<file path="src/rtl/control_pipe.sv">
// control_pipe: decode-stage control unit with load-use hazard stalls, flush and bubble counting
module control_pipe #(
    parameter int MCODEBITS    = 4,
    parameter int RADDR        = 3,
    parameter int STALL_CYCLES = 1
) (
    input  logic                 Clk,
    input  logic                 Reset,
    input  logic [MCODEBITS-1:0] instr,
    input  logic                 in_valid,
    input  logic [RADDR-1:0]     rs,
    input  logic [RADDR-1:0]     rt,
    input  logic [RADDR-1:0]     rd,
    input  logic                 flush,
    output logic                 stall_out,
    output logic                 out_valid,
    output logic                 RegDst,
    output logic                 Branch,
    output logic                 MemRead,
    output logic                 MemtoReg,
    output logic                 MemWrite,
    output logic                 ALUSrc,
    output logic                 RegWrite,
    output logic [RADDR-1:0]     ex_rd,
    output logic                 illegal,
    output logic [7:0]           bubble_cnt
);
    typedef enum logic {RUN, STALL} state_t;
    state_t           state_q, state_d;
    logic [2:0]       cnt_q, cnt_d;
    logic [6:0]       flags_q, flags_d, dec;
    logic             valid_q, valid_d, ill_q, ill_d;
    logic [RADDR-1:0] rd_q, rd_d;
    logic [7:0]       bcnt_q, bcnt_d;
    logic             bad, hazard, go;

    // flag order: {RegDst, Branch, MemRead, MemtoReg, MemWrite, ALUSrc, RegWrite}
    always_comb begin
        dec = '0;
        case (instr[3:1])
            3'b000, 3'b001, 3'b101: dec = 7'b1000001;
            3'b010, 3'b111:         dec = 7'b0000001;
            3'b011:                 dec = 7'b1011001;
            3'b100:                 dec = 7'b0000100;
            default:                dec = instr[0] ? 7'b0000011 : 7'b0100000;
        endcase
    end

    assign bad       = (instr >> 4) != '0;
    assign hazard    = state_q == RUN && in_valid && valid_q && flags_q[4] && (rd_q == rs || rd_q == rt);
    assign stall_out = Reset && !flush && (state_q == RUN ? hazard : cnt_q != 3'd0);
    assign go        = in_valid && !flush && !stall_out;

    // state and registered control bundle
    always_ff @(posedge Clk or negedge Reset) begin
        if (!Reset) begin
            state_q <= RUN;
            cnt_q   <= '0;
            flags_q <= '0;
            valid_q <= 1'b0;
            ill_q   <= 1'b0;
            rd_q    <= '0;
            bcnt_q  <= '0;
        end else begin
            state_q <= state_d;
            cnt_q   <= cnt_d;
            flags_q <= flags_d;
            valid_q <= valid_d;
            ill_q   <= ill_d;
            rd_q    <= rd_d;
            bcnt_q  <= bcnt_d;
        end
    end

    // stall sequencing: flush aborts, hazard enters STALL, counter drains to zero then resumes
    always_comb begin
        state_d = state_q;
        cnt_d   = cnt_q;
        if (flush) begin
            state_d = RUN;
            cnt_d   = '0;
        end else if (state_q == RUN) begin
            state_d = hazard ? STALL : RUN;
            cnt_d   = hazard ? 3'(STALL_CYCLES - 1) : cnt_q;
        end else begin
            state_d = cnt_q != 3'd0 ? STALL : RUN;
            cnt_d   = cnt_q != 3'd0 ? cnt_q - 3'd1 : cnt_q;
        end
    end

    // next control bundle: anything other than a legal accepted instruction is a bubble
    always_comb begin
        valid_d = go && !bad;
        ill_d   = go && bad;
        flags_d = valid_d ? dec : '0;
        rd_d    = valid_d ? rd : rd_q;
        bcnt_d  = bcnt_q + 8'(stall_out && bcnt_q != 8'hff);
    end

    assign {RegDst, Branch, MemRead, MemtoReg, MemWrite, ALUSrc, RegWrite} = flags_q;
    assign out_valid  = valid_q;
    assign ex_rd      = rd_q;
    assign illegal    = ill_q;
    assign bubble_cnt = bcnt_q;
endmodule

</file>
<file path="config.mk">
export PLATFORM = asap7
export DESIGN_NAME = control_pipe
export DESIGN_NICKNAME = d
export VERILOG_FILES = /design/src/rtl/control_pipe.sv
export SDC_FILE = /design/constraint.sdc
export NUM_CORES = 1
export LEC_CHECK = 0
export BUFFER_PORTS_ARGS = -buffer_cell BUFx2_ASAP7_75t_R
export CORE_MARGIN = 1
export CORE_UTILIZATION = 40
export CORNER = WC
export CTS_BUF_LIST = BUFx2_ASAP7_75t_R BUFx4_ASAP7_75t_R BUFx8_ASAP7_75t_R
export CTS_CLUSTER_SIZE = 30
export DETAILED_ROUTE_END_ITERATION = 8
export GPL_TIMING_DRIVEN = 1
export PLACE_DENSITY_LB_ADDON = 0.1
export SLEW_MARGIN = 40
export SYNTH_ARGS = -nofsm -noshare
export SYNTH_HDL_FRONTEND = slang
export SYNTH_SLANG_ARGS = --single-unit
</file>
<file path="constraint.sdc">
# times in ps, capacitances in fF
create_clock -name Clk -period 960 [get_ports Clk]
set_input_delay 48 -clock Clk [delete_from_list [all_inputs] [get_ports Clk]]
set_output_delay 48 -clock Clk [all_outputs]
set_load 5 [all_outputs]
</file>
Yosys cells after proc, flatten, opt, wreduce, memory -nomap -nowiden
Index checks and enable logic that the tools add are counted.
{"block": "totals", "out_inout_bits": 21, "register_bits": 23, "input_bits": 17}
{"block": "classes", "muxes": 12, "eq_ne": 10, "add_sub_neg": 2, "reduce_logical": 18, "n_bitwise": 1}
{"op": "$pmux 7 s4", "count": 1}
{"op": "$mux 3", "count": 4}
{"op": "$eq 3x3->1 const B", "count": 3}
{"op": "$logic_and 1x1->1", "count": 9}
{"op": "$add 8x1->8", "count": 1}
{"op": "$ne 8x8->1 const B", "count": 1}
{"op": "$mux 7", "count": 1}
{"op": "$eq 3x2->1 const B", "count": 2}
{"op": "$eq 3x3->1", "count": 2}
{"op": "$mux 6", "count": 1}
{"op": "$reduce_bool 3->1", "count": 2}
{"op": "$mux 1", "count": 5}
{"op": "$eq 3x1->1 const B", "count": 1}
{"op": "$logic_not 3->1", "count": 1}
{"op": "$ne 3x2->1 const B", "count": 1}
{"op": "$reduce_or 3->1", "count": 1}
{"op": "$sub 3x1->3 const B", "count": 1}
{"op": "$logic_not 1->1", "count": 2}
{"op": "$reduce_and 2->1", "count": 1}
{"op": "$reduce_or 2->1", "count": 1}
{"op": "$logic_or 1x1->1", "count": 1}
{"op": "$not 1->1", "count": 1}

Logic depth before layout (Yosys ltp)
Gate-level depths: netlist (run 1).
{"block": "depth", "ltp_word": 10, "ltp_mapped": 6}

Least setup slack after synthesis (run 1)
No wires, ideal clock.
{"block": "synth_path", "kind": "reg-to-output", "start": "reg rd_q[2] (netlist: ex_rd[2])", "end": "out stall_out", "t_required_ps": 912.0, "path_slack_ps": 512.4, "stages_incl_launch_ff": 7, "arrival_time_ps": 399.6, "cell_sequence": "DFFASRHQNx1 > XOR2x2 > AO33x2 > AO21x2 > BUFx2 > NAND2x1 > INVx1"}
{"block": "synth_via", "elab_chain_cells": 5, "word_cells_on_any_way": 6, "classes_between": "eq/ne: 2; mux: 1; reduce/logical: 3"}
{"item": "from (decl)", "line": "33", "text": "logic [RADDR-1:0] rd_q, rd_d;"}
{"item": "from (signal assigned)", "line": "70", "text": "rd_q <= rd_d;"}
{"item": "$eq 3x3->1", "line": "50", "text": "assign hazard = state_q == RUN && in_valid && valid_q && flags_q[4] && (rd_q == rs || rd_q == rt);"}
{"item": "$logic_or 1x1->1 (*)", "line": "50"}
{"item": "$logic_and 1x1->1 (*)", "line": "50"}
{"item": "$mux 1 (*)", "line": "51", "text": "assign stall_out = Reset && !flush && (state_q == RUN ? hazard : cnt_q != 3'd0);"}
{"item": "$logic_and 1x1->1 (*)", "line": "51"}
{"item": "to (decl)", "line": "15", "text": "output logic stall_out,"}
Every way passes the cells marked *; elsewhere a longest branch is shown, timed or not.

Final worst setup path (run 1)
Ends and elaborated chain as after synthesis.

==> impl_results.md, run 1 <==
* Status: complete, no violations
* Final Hold Viols at 0
* Library cells used by synthesis at 25
* Kind of critical path: flop to output port
* Reg2Reg Setup Slack at about 470 ps
* Hold Crit Start: instr[3]
* Synth top area share at between 40% and 50%
* Post-CTS Resized at 0
* Vias in the first global route at approximately 1300
* Max-slew violations at 0
* Final antenna-violating net count at 0
* Post-CTS setup buffer count at 0
* Count of buffers from port buffering at 36
* Multi-input gate area in the final layout at 7.523 um^2
* Rows at 23
* DR WL/cell at between 1 and 1.5 um
* Critical-path cell list: XOR2x2 > AO33x2 > AO21x2 > NAND2x1 > INVx1 > BUFx2
* Most frequent cells in the layout: BUFx2, INVx1, DFFASRHQNx1, TIEHIx1
* Final Critical Period at about 550 ps
* FF-to-FF End: flags_q[1]$_DFF_PN0_
* GP Congestion at between 0.4 and 0.5
* Peak supply drop at roughly 0.66 mV
* Area leader, netlist: DFFASRHQNx1
* Avg Synthesized Cell Area at roughly 0.15 um^2
* Final WL at 316 um
* Setup ws final at between 400 and 500 ps
* Crit Path Max Fanout at 15
* Iter 0 DRT Violations at 38
* M2 wire length at around 120 um
* CTS clk-pin slew, worst paths at 56 ps
* GRT overflow at 0
* Layout cell share with drive strength beyond 1 at 43.96%
* First-pass GRT wire length at roughly 540 um
* Worst Setup SP: ex_rd[2]$_DFFE_PN0P_
* Largest net degree at the start of global routing at 28
* DR vias/cell at 5.469
* Max incr delay on CP at roughly 120 ps
* Area delta synth->final at 34.13%
* # setup viols final at 0
* R2R depth at 6
* Clock skew at between 7 and 8 ps
* Filler cell count at ~230
* Die Y at 8.552 um
* Worst-Skew Late Latency at between 60 and 70 ps
* Cell Area, Synth at about 17 um^2
* Worst R2R Start: ex_rd[0]$_DFFE_PN0P_
* Top cells by area, synth: DFFASRHQNx1, INVx1, XOR2x2
* Residual DRC count at 0
* Max transition margin at about two thirds
* Utilization after layout at between 50% and 60%
* Post-Place Worst Slack at between 400 and 500 ps
* CTS tree: built
* Unrepaired setup endpoints after global routing: false
* Synth Register Bits at 22
* Final net count at 200
* DRT Pass-1 Iters at 2
* # hold bufs at CTS at 6
* Fmax achieved at between 1500 and 2000 MHz
* Sequential-to-total area share from yosys stat at around half
* CTS Buf Count at 3
* Post-DP HPWL at 249.9 um
* H-tree depth at 1
* Setup crit end kind: output port
* Core area at 40.24 um^2
* Hold Crit Class: primary input to flop
* Commonest non-fill, non-tap cell in the layout: BUFx2
* Cell Pwr Density at 1574 nW/um^2
* CP startpoint kind: flop
* ANT cells at 0
* Final period utilization at between 50% and 60%
* M3 WL at 152 um
* Tot GR Track Use at 5.596%
* Root buffer cell: BUFx2
* Hold slack final at roughly 5.6 ps
* CTS Sinks at 22
* Mapped Cells at 115
* Synth warnings at 1
* FF/Latch Area at between 8 and 9 um^2
* Hold Path End: flags_q[4]$_DFF_PN0_
* Worst EP arrival at between 400 and 500 ps
* Req. time, crit path at 912 ps
* Tightest Pin Transition at between 100 and 150 ps
* Die ar. at about 73 um^2
* CTS Buffer Depth at 2
* Max Cap Violations at 0
* Setup TNS Final at 0 ps
* Crit-path slowest cell: DFFASRHQNx1
* Via count at roughly 1200
* I/O pin total at 38
* Starting density of the core at between 40% and 50%
* Die X at about 8.6 um
* Hold path depth at 3
* Leakage at approximately 230 nW
* M4 wire length at ~20 um
worst max-delay path, delay by kind of cell (launching register included):
| kind | cells | cell delay, ps |
|---|---|---|
| simple gates | 1 | 57 |
| flops | 1 | 117 |
| compound gates | 2 | 135 |
| xor+xnor | 1 | 52 |
| buf+inv | 2 | 64 |
stage by stage:
| step | instance area, um^2 | total power [mW] | std cells |
|---|---|---|---|
| 6_report | 23.04 | 0.03625 | 228 |
| 5_1_grt | 23.04 | 0.03754 | 228 |
| 3_5_place_dp | 21.84 | 0.02468 | 215 |
| 2_1_floorplan | 18.09 | 0.02194 | 136 |
| 3_3_place_gp | 21.84 | 0.02455 | 215 |
| 4_1_cts | 22.67 | 0.03629 | 225 |
registers in the layout, summed over array words and instances (netlist names):
register    count
bubble_cnt      8
ex_rd           3
flags_q         6
out_valid       1
cnt_q           3
state_q         1
power by group:
part | leakage (nW) | internal (mW) | switching (mW)
registers | 49.5 | 0.0151 | 0.000518
clock network | 6.13 | 0.00526 | 0.00624
logic | 177 | 0.00423 | 0.00465
total | 233 | 0.0246 | 0.0114
final cells by class:
class | instances | share of cell area [%]
tie | 23 | 4.367
sequential | 22 | 36.20
multi-input combinational | 65 | 32.66
tap | 46 | 5.823
inverter | 23 | 4.367
timing repair buffer | 45 | 14.87
clock buffer | 4 | 1.709
logic make-up (layout without fill, tap and decap cells):
kind of cell | count (synthesis) | count (layout) | synth area share (%)
buffers and inverters | 26 | 72 | 7.131
and+or+nand+nor | 33 | 33 | 17.91
xor gates and xnor gates | 9 | 9 | 8.404
adders and majority gates | 1 | 1 | 0.7640
AOI/OAI and AO/OA | 22 | 22 | 16.72
other | 2 | 23 | 0.5093
DFF | 22 | 22 | 48.56
cell usage after synthesis:
cell type	number
DFFASRHQNx1	22
AO21x2	1
NOR2x1	6
XOR2x2	6
AND3x1	7
AO33x2	1
AOI21x1	7
OA21x2	6
BUFx2	3
AND4x2	3
AND2x2	5
NAND2x1	4
AOI211x1	1
OR5x1	1
AO21x1	1
INVx1	23
AND4x1	4
AO211x2	3
OR4x1	1
MAJx2	1
OR2x2	2
TIEHIx1	1
XNOR2x2	3
OAI21x1	2
TIELOx1	1
routing by layer:
metal | vias to the layer above | share of wire [%] | GRT usage, %
M7 | - | 0 | 0
M6 | 0 | 0 | 0
M5 | 0 | 6.0 | 2.806
M4 | 26 | 6.3 | 1.644
M3 | 63 | 48 | 11.20
M2 | 675 | 39 | 11.71
M1 | 483 | - | -
worst max path at each step:
stage,endpoint,slack [ps],cells past startpoint
after floorplan,stall_out,512,6
after CTS,stall_out,411,6
after global routing,stall_out,397,6
after global placement,flags_q[1]$_DFF_PN0_,506,5
after detailed placement,flags_q[1]$_DFF_PN0_,495,5
final,stall_out,414,6
Note: power is estimated with default switching activity, not from simulation.
==> run 2, diff against run 1 <==
ABC_AREA = 1   (was default)
clock period = 440 ps   (was 960 ps; I/O delays follow)
==> run 2 against run 1 <==
Effect of this change:
- utilization down 0.60 points
- register-to-register slack worse by 450 ps
- cell count grew 11%
- final area grew 4.1%
- critical path type is now flop to flop
- largest cell class unchanged
==> impl_results.md, run 2 <==
* Mapped Cells at 124
* Clock skew at approximately 6.8 ps
* Library cells used by synthesis at 22
* Max transition margin at between 50% and 60%
* DR WL/cell at 1.226 um
* Commonest non-fill, non-tap cell in the layout: BUFx2
* Hold path depth at 4
* Inst Count DP at between 200 and 250
* Peak supply drop at roughly 0.94 mV
* Synth Register Bits at 22
* Final net count at 223
* Vias in the first global route at ~1300
* M3 GRT Util at between 10 and 15%
* Buf/Inv on CP at 1
* Residual DRC count at 0
* ANT cells at 0
* Worst R2R Start: ex_rd[2]$_DFFE_PN0P_
* Critical-path cell list: XOR2x2 > NAND3x1 > AOI21x1 > OAI21x1 > BUFx2 > AND2x4 > AND4x2
* GP Congestion at 0.4951
* FF-to-FF End: flags_q[4]$_DFF_PN0_
* Count leader, synth: INVx1
* Post-DP HPWL at 241.3 um
* DR vias/cell at ~4.8
* Die Y at approximately 8.6 um
* CTS Buf Count at 3
* Setup TNS Final at 0 ps
* Top cells by area, synth: DFFASRHQNx1, XOR2x2, INVx1
* Non-filler instance count after layout at ~250
* Final Critical Period at ~420 ps
* Area leader, netlist: DFFASRHQNx1
* Root buffer cell: BUFx2
* Max incr delay on CP at about 120 ps
* DRT Pass-1 Iters at 2
* Iter 0 DRT Violations at 5
* Most frequent cells in the layout: BUFx2, INVx1, DFFASRHQNx1, TIEHIx1, XOR2x2
* Rows at 24
* Count of buffers from port buffering at 36
* Crit-path slowest cell: DFFASRHQNx1
* Global route hottest layer: M3
* GRT overflow at 0
* Worst-Skew Late Latency at ~69 ps
* Die ar. at approximately 74 um^2
* Largest delay contributor family on the critical path: simple AND/OR/NAND/NOR gates
* Sequential-to-total area share from yosys stat at 47.71%
* Core area at 42.34 um^2
* I/O pin total at 38
* Setup crit end kind: flop
* Kind of critical path: flop to flop
* Worst EP arrival at around 470 ps
* Final period utilization at between 90% and 100%
* Fmax achieved at ~2400 MHz
* Most instantiated cells after synthesis: INVx1, DFFASRHQNx1, XOR2x2
* Max Cap Violations at 0
* Avg Synthesized Cell Area at 0.1410 um^2
* Leakage at between 200 and 300 nW
* CTS tree: built
* Reg2Reg Setup Slack at 15 ps
* CP startpoint kind: flop
* # setup viols final at 0
* Final Hold Viols at 0
* Synth Flop Type: DFFASRHQNx1
* Synth top area share at ~48%
* CTS clk-pin slew, worst paths at about 52 ps
* Cell Pwr Density at around 3000 nW/um^2
* Via count at ~1200
* CTS Buffer Depth at 2
* H-tree depth at 1
* Starting density of the core at 41.29%
* Largest register FFs at 8
* Max-slew violations at 0
* Hold Crit Class: primary input to flop
* Layout cell share with drive strength beyond 1 at ~42%
* Req. time, crit path at roughly 490 ps
* Die X at approximately 8.6 um
* Hold Path End: ex_rd[1]$_DFFE_PN0P_
* Tightest Pin Transition at roughly 150 ps
* Hold Crit Start: rd[1]
* Status: complete, no violations
* Cell Area, Synth at approximately 17 um^2
* Tot GR Track Use at 5.490%
* CTS Sinks at 22
* Synth warnings at 1
* M2 Use GR at a little over a tenth
* Final antenna-violating net count at 0
* First-pass GRT wire length at ~530 um
* Crit Path Max Fanout at 12
* Post-synth ARST share at between 90% and 100%
* Post-CTS Resized at 0
* M4 Use GR at under 10%
* Area delta synth->final at 37.20%
* R2R depth at 7
* Largest net degree at the start of global routing at 23
* Final WL at approximately 310 um
[run 2: cell types whose count changed after synthesis, moves of 3 or more]
cell     change
AOI21x1      -3
AO21x1       +6
OAI21x1      +3
AND4x1       -3
XOR2x2       +5
OA21x2       -6
AO211x2      -3
INVx1       +10
[run 2: logic make-up after synthesis]
logic type | Yosys count | synth area share [%]
buffers and inverters | 36 | 10.59
AO/OA/AOI/OAI | 16 | 9.508
XOR/XNOR | 12 | 11.01
flip-flops | 22 | 47.71
AND/OR/NAND/NOR | 36 | 20.68
other | 2 | 0.5004
[run 2: per-stage QoR]
stage               utilization, %  setup slack [ps]  power [mW]  hold slack [ps]  cell area (um^2)
finish                       56.65             15.49     0.07181            3.368             23.98
global route                 56.65           -0.6064     0.07478            1.372             23.98
CTS                          55.96             15.55     0.07180           0.5368             23.69
detailed placement           53.03             7.287     0.05263            59.92             22.45
global placement             53.03             15.22     0.05253            58.80             22.45
floorplan                        -             13.55     0.04682           -6.248             18.40
[run 2: how the worst max path moves through the flow]
stage                         start                 endpoint  slack, ps  cells past startpoint
2_1_floorplan  ex_rd[0]$_DFFE_PN0P_     flags_q[4]$_DFF_PN0_         14                      7
3_3_place_gp   ex_rd[2]$_DFFE_PN0P_  bubble_cnt[5]$_DFF_PN0_         15                      8
6_report       ex_rd[2]$_DFFE_PN0P_     flags_q[4]$_DFF_PN0_         15                      7
5_1_grt        ex_rd[2]$_DFFE_PN0P_     flags_q[4]$_DFF_PN0_       -0.6                      7
3_5_place_dp   ex_rd[2]$_DFFE_PN0P_  bubble_cnt[5]$_DFF_PN0_          7                      8
4_1_cts        ex_rd[2]$_DFFE_PN0P_     flags_q[4]$_DFF_PN0_         16                      7
[run 2: what timing repair did]
| item | CTS | global route |
|---|---|---|
| endpoints found under the setup margin | 1 | 1 |
| pin swaps | 1 | 0 |
| hold buffers | 10 | 3 |
| endpoints found under the hold margin | 31 | 3 |
| setup buffers | 3 | 1 |
[run 2: metal layers]
metal / vias up / wire, um
M1: 502 / -
M2: 632 / 114
M3: 54 / 150
M5: 0 / 24
M6: 0 / 0
M7: - / 0
M4: 30 / 20
[run 2: power breakdown]
group / leakage [nW] / internal, mW / total (mW) / switching [mW]
sequential: 47.2 / 0.0317 / 0.0329 / 0.00113
clock: 2.83 / 0.00554 / 0.0184 / 0.0129
combinational: 202 / 0.00948 / 0.0205 / 0.0108
total: 252 / 0.0467 / 0.0718 / 0.0248
[run 2: area by class of cell]
type,instances,area [um^2]
fillers,244,18.36
flip-flops and latches,22,8.340
multi-input cells,64,7.203
repair buffers,59,4.374
inverters,33,1.443
well taps,48,1.400
tie cells,23,1.006
clock buffers,3,0.2187
[run 2: worst min-delay path: cells and delay by family]
family	cells	cell delay (ps)
simple gates	1	18
buf+inv	2	50
compound gates	1	13
==> run 3, diff against run 2 <==
CELL_PAD_IN_SITES_DETAIL_PLACEMENT = 0   (was default)
CELL_PAD_IN_SITES_GLOBAL_PLACEMENT = 1   (was default)
CORE_ASPECT_RATIO = 2   (was default)
CORE_UTILIZATION = 38   (was 40)
==> run 3 against run 2 <==
Effect of this change:
- highest routed layer unchanged
- clock skew grew 0.42 ps
- clock power up 37%
- power is 10% higher
- critical endpoint is now flags_q[5]$_DFF_PN0_
- largest power group unchanged
==> impl_results.md, run 3 (same netlist as run 2, synthesis figures left out) <==
* CTS tree: built
* Setup TNS Final at 0 ps
* CTS Buffer Depth at 2
* Hold Crit Class: primary input to flop
* # setup viols final at 0
* H-tree depth at 1
* Final Critical Period at between 400 and 500 ps
* Setup crit end kind: flop
* Worst-Skew Late Latency at roughly 71 ps
* Inst Count DP at ~250
* Most frequent cells in the layout: BUFx2, INVx1, DFFASRHQNx1, TIEHIx1, XOR2x2
* Unrepaired setup endpoints after global routing: false
* Utilization after layout at a little under three fifths
* Final Hold Viols at 0
* Final antenna-violating net count at 0
* Final WL at about 330 um
* Status: complete, no violations
* I/O pin total at 38
* Max-slew violations at 0
* Cell Pwr Density at ~3200 nW/um^2
* Final net count at ~230
* Vias in the first global route at around 1400
* Residual DRC count at 0
* Req. time, crit path at ~490 ps
* DRT Pass-1 Iters at 2
* Tightest Pin Transition at 146.1 ps
* GP Congestion at 0.5222
* Non-filler instance count after layout at ~280
* GRT overflow at 0
* Largest net degree at the start of global routing at 23
* CTS Sinks at 22
* Die Y at around 12 um
* Rows at 35
* Max transition margin at 54.33%
* Clock skew at just over 7 ps
* Die X at a little under 7 um
* Hold path depth at 4
* CP startpoint kind: flop
* Worst R2R Start: ex_rd[2]$_DFFE_PN0P_
* R2R depth at 7
* Hold slack final at ~2.2 ps
* Crit Path Max Fanout at 12
* CTS Buf Count at 3
* First-pass GRT wire length at around 550 um
* CTS clk-pin slew, worst paths at between 50 and 60 ps
* Tot GR Track Use at under 10%
* Area delta synth->final at 42.79%
* Layout cell share with drive strength beyond 1 at approximately 43%
* DR WL/cell at about 1.2 um
* Fmax achieved at 2375 MHz
* Final period utilization at between 90% and 100%
* Iter 0 DRT Violations at 11
* Filler cell count at ~280
* Kind of critical path: flop to flop
* Commonest non-fill, non-tap cell in the layout: BUFx2
* Starting density of the core at between 30% and 40%
* ANT cells at 0
* Worst EP arrival at about 470 ps
* Leakage at roughly 260 nW
* Post-DP HPWL at approximately 270 um
* Largest register FFs at 8
* Multi-input gate area in the final layout at roughly 7.2 um^2
* Via count at 1233
* Max Cap Violations at 0
* Hold Crit Start: instr[3]
* DR vias/cell at about 4.5
* Core area at around 45 um^2
* Count of buffers from port buffering at 36
* Worst Setup SP: ex_rd[2]$_DFFE_PN0P_
* FF/Latch Area at 8.340 um^2
* Peak supply drop at 1.087 mV
* Root buffer cell: BUFx2
* Die ar. at between 70 and 80 um^2
==> run 3: area by class of cell <==
| class | count | share of cell area [%] |
|---|---|---|
| Tie cell | 23 | 4.030 |
| Multi-Input combinational cell | 64 | 28.86 |
| Clock buffer | 4 | 1.577 |
| Tap cell | 70 | 8.178 |
| Sequential cell | 22 | 33.41 |
| Timing Repair Buffer | 61 | 18.17 |
| Inverter | 33 | 5.783 |
==> run 3: path summary, 6_finish.rpt <==
path | slack, ps | to
setup / recovery | 19 | flags_q[5]$_DFF_PN0_
hold / removal | 2 | flags_q[4]$_DFF_PN0_
setup reg to reg | 19 | flags_q[5]$_DFF_PN0_
hold reg to reg | 89 | bubble_cnt[0]$_DFF_PN0_
max in group asynchronous | 387 | bubble_cnt[7]$_DFF_PN0_
min in group asynchronous | 11 | cnt_q[1]$_DFFE_PN0P_
==> run 3: metal layers <==
metal / up-vias / routed length, um / global-route usage, %
M1: 507 / - / -
M2: 646 / 93 / 8.641
M3: 52 / 191 / 13.49
M4: 28 / 25 / 1.956
M5: 0 / 18 / 2.829
M6: 0 / 0 / 0
M7: - / 0 / 0
==> run 3: timing repair <==
item | CTS | global route
setup buffers | 6 | 0
hold endpoints to repair | 31 | 0
resized for setup | 0 | 0
setup endpoints to repair | 6 | 0
hold buffers | 16 | 0
==> run 3: worst max-delay path, cell delays in order, from the launching register on <==
cell,delay (ps)
DFFASRHQNx1,118
XOR2x2,54
NAND3x1,25
AOI21x1,26
OAI21x1,35
BUFx3,37
AND2x4,43
AND4x2,55
==> run 3: through the flow <==
step	power, mW	instance area, um^2	setup slack, ps
after detailed placement	0.05185	22.88	0.9616
after global routing	0.08221	24.96	5.241
after CTS	0.07948	24.96	20.53
final	0.07902	24.96	18.95
after global placement	0.05170	22.88	9.025
after floorplan	0.04682	18.40	13.55
==> run 3: power breakdown <==
| group | total (mW) | internal [mW] | switching (mW) |
|---|---|---|---|
| sequential | 0.0328 | 0.0317 | 0.00102 |
| clock | 0.0253 | 0.0115 | 0.0138 |
| combinational | 0.0209 | 0.00974 | 0.0110 |
| total | 0.0790 | 0.0529 | 0.0258 |
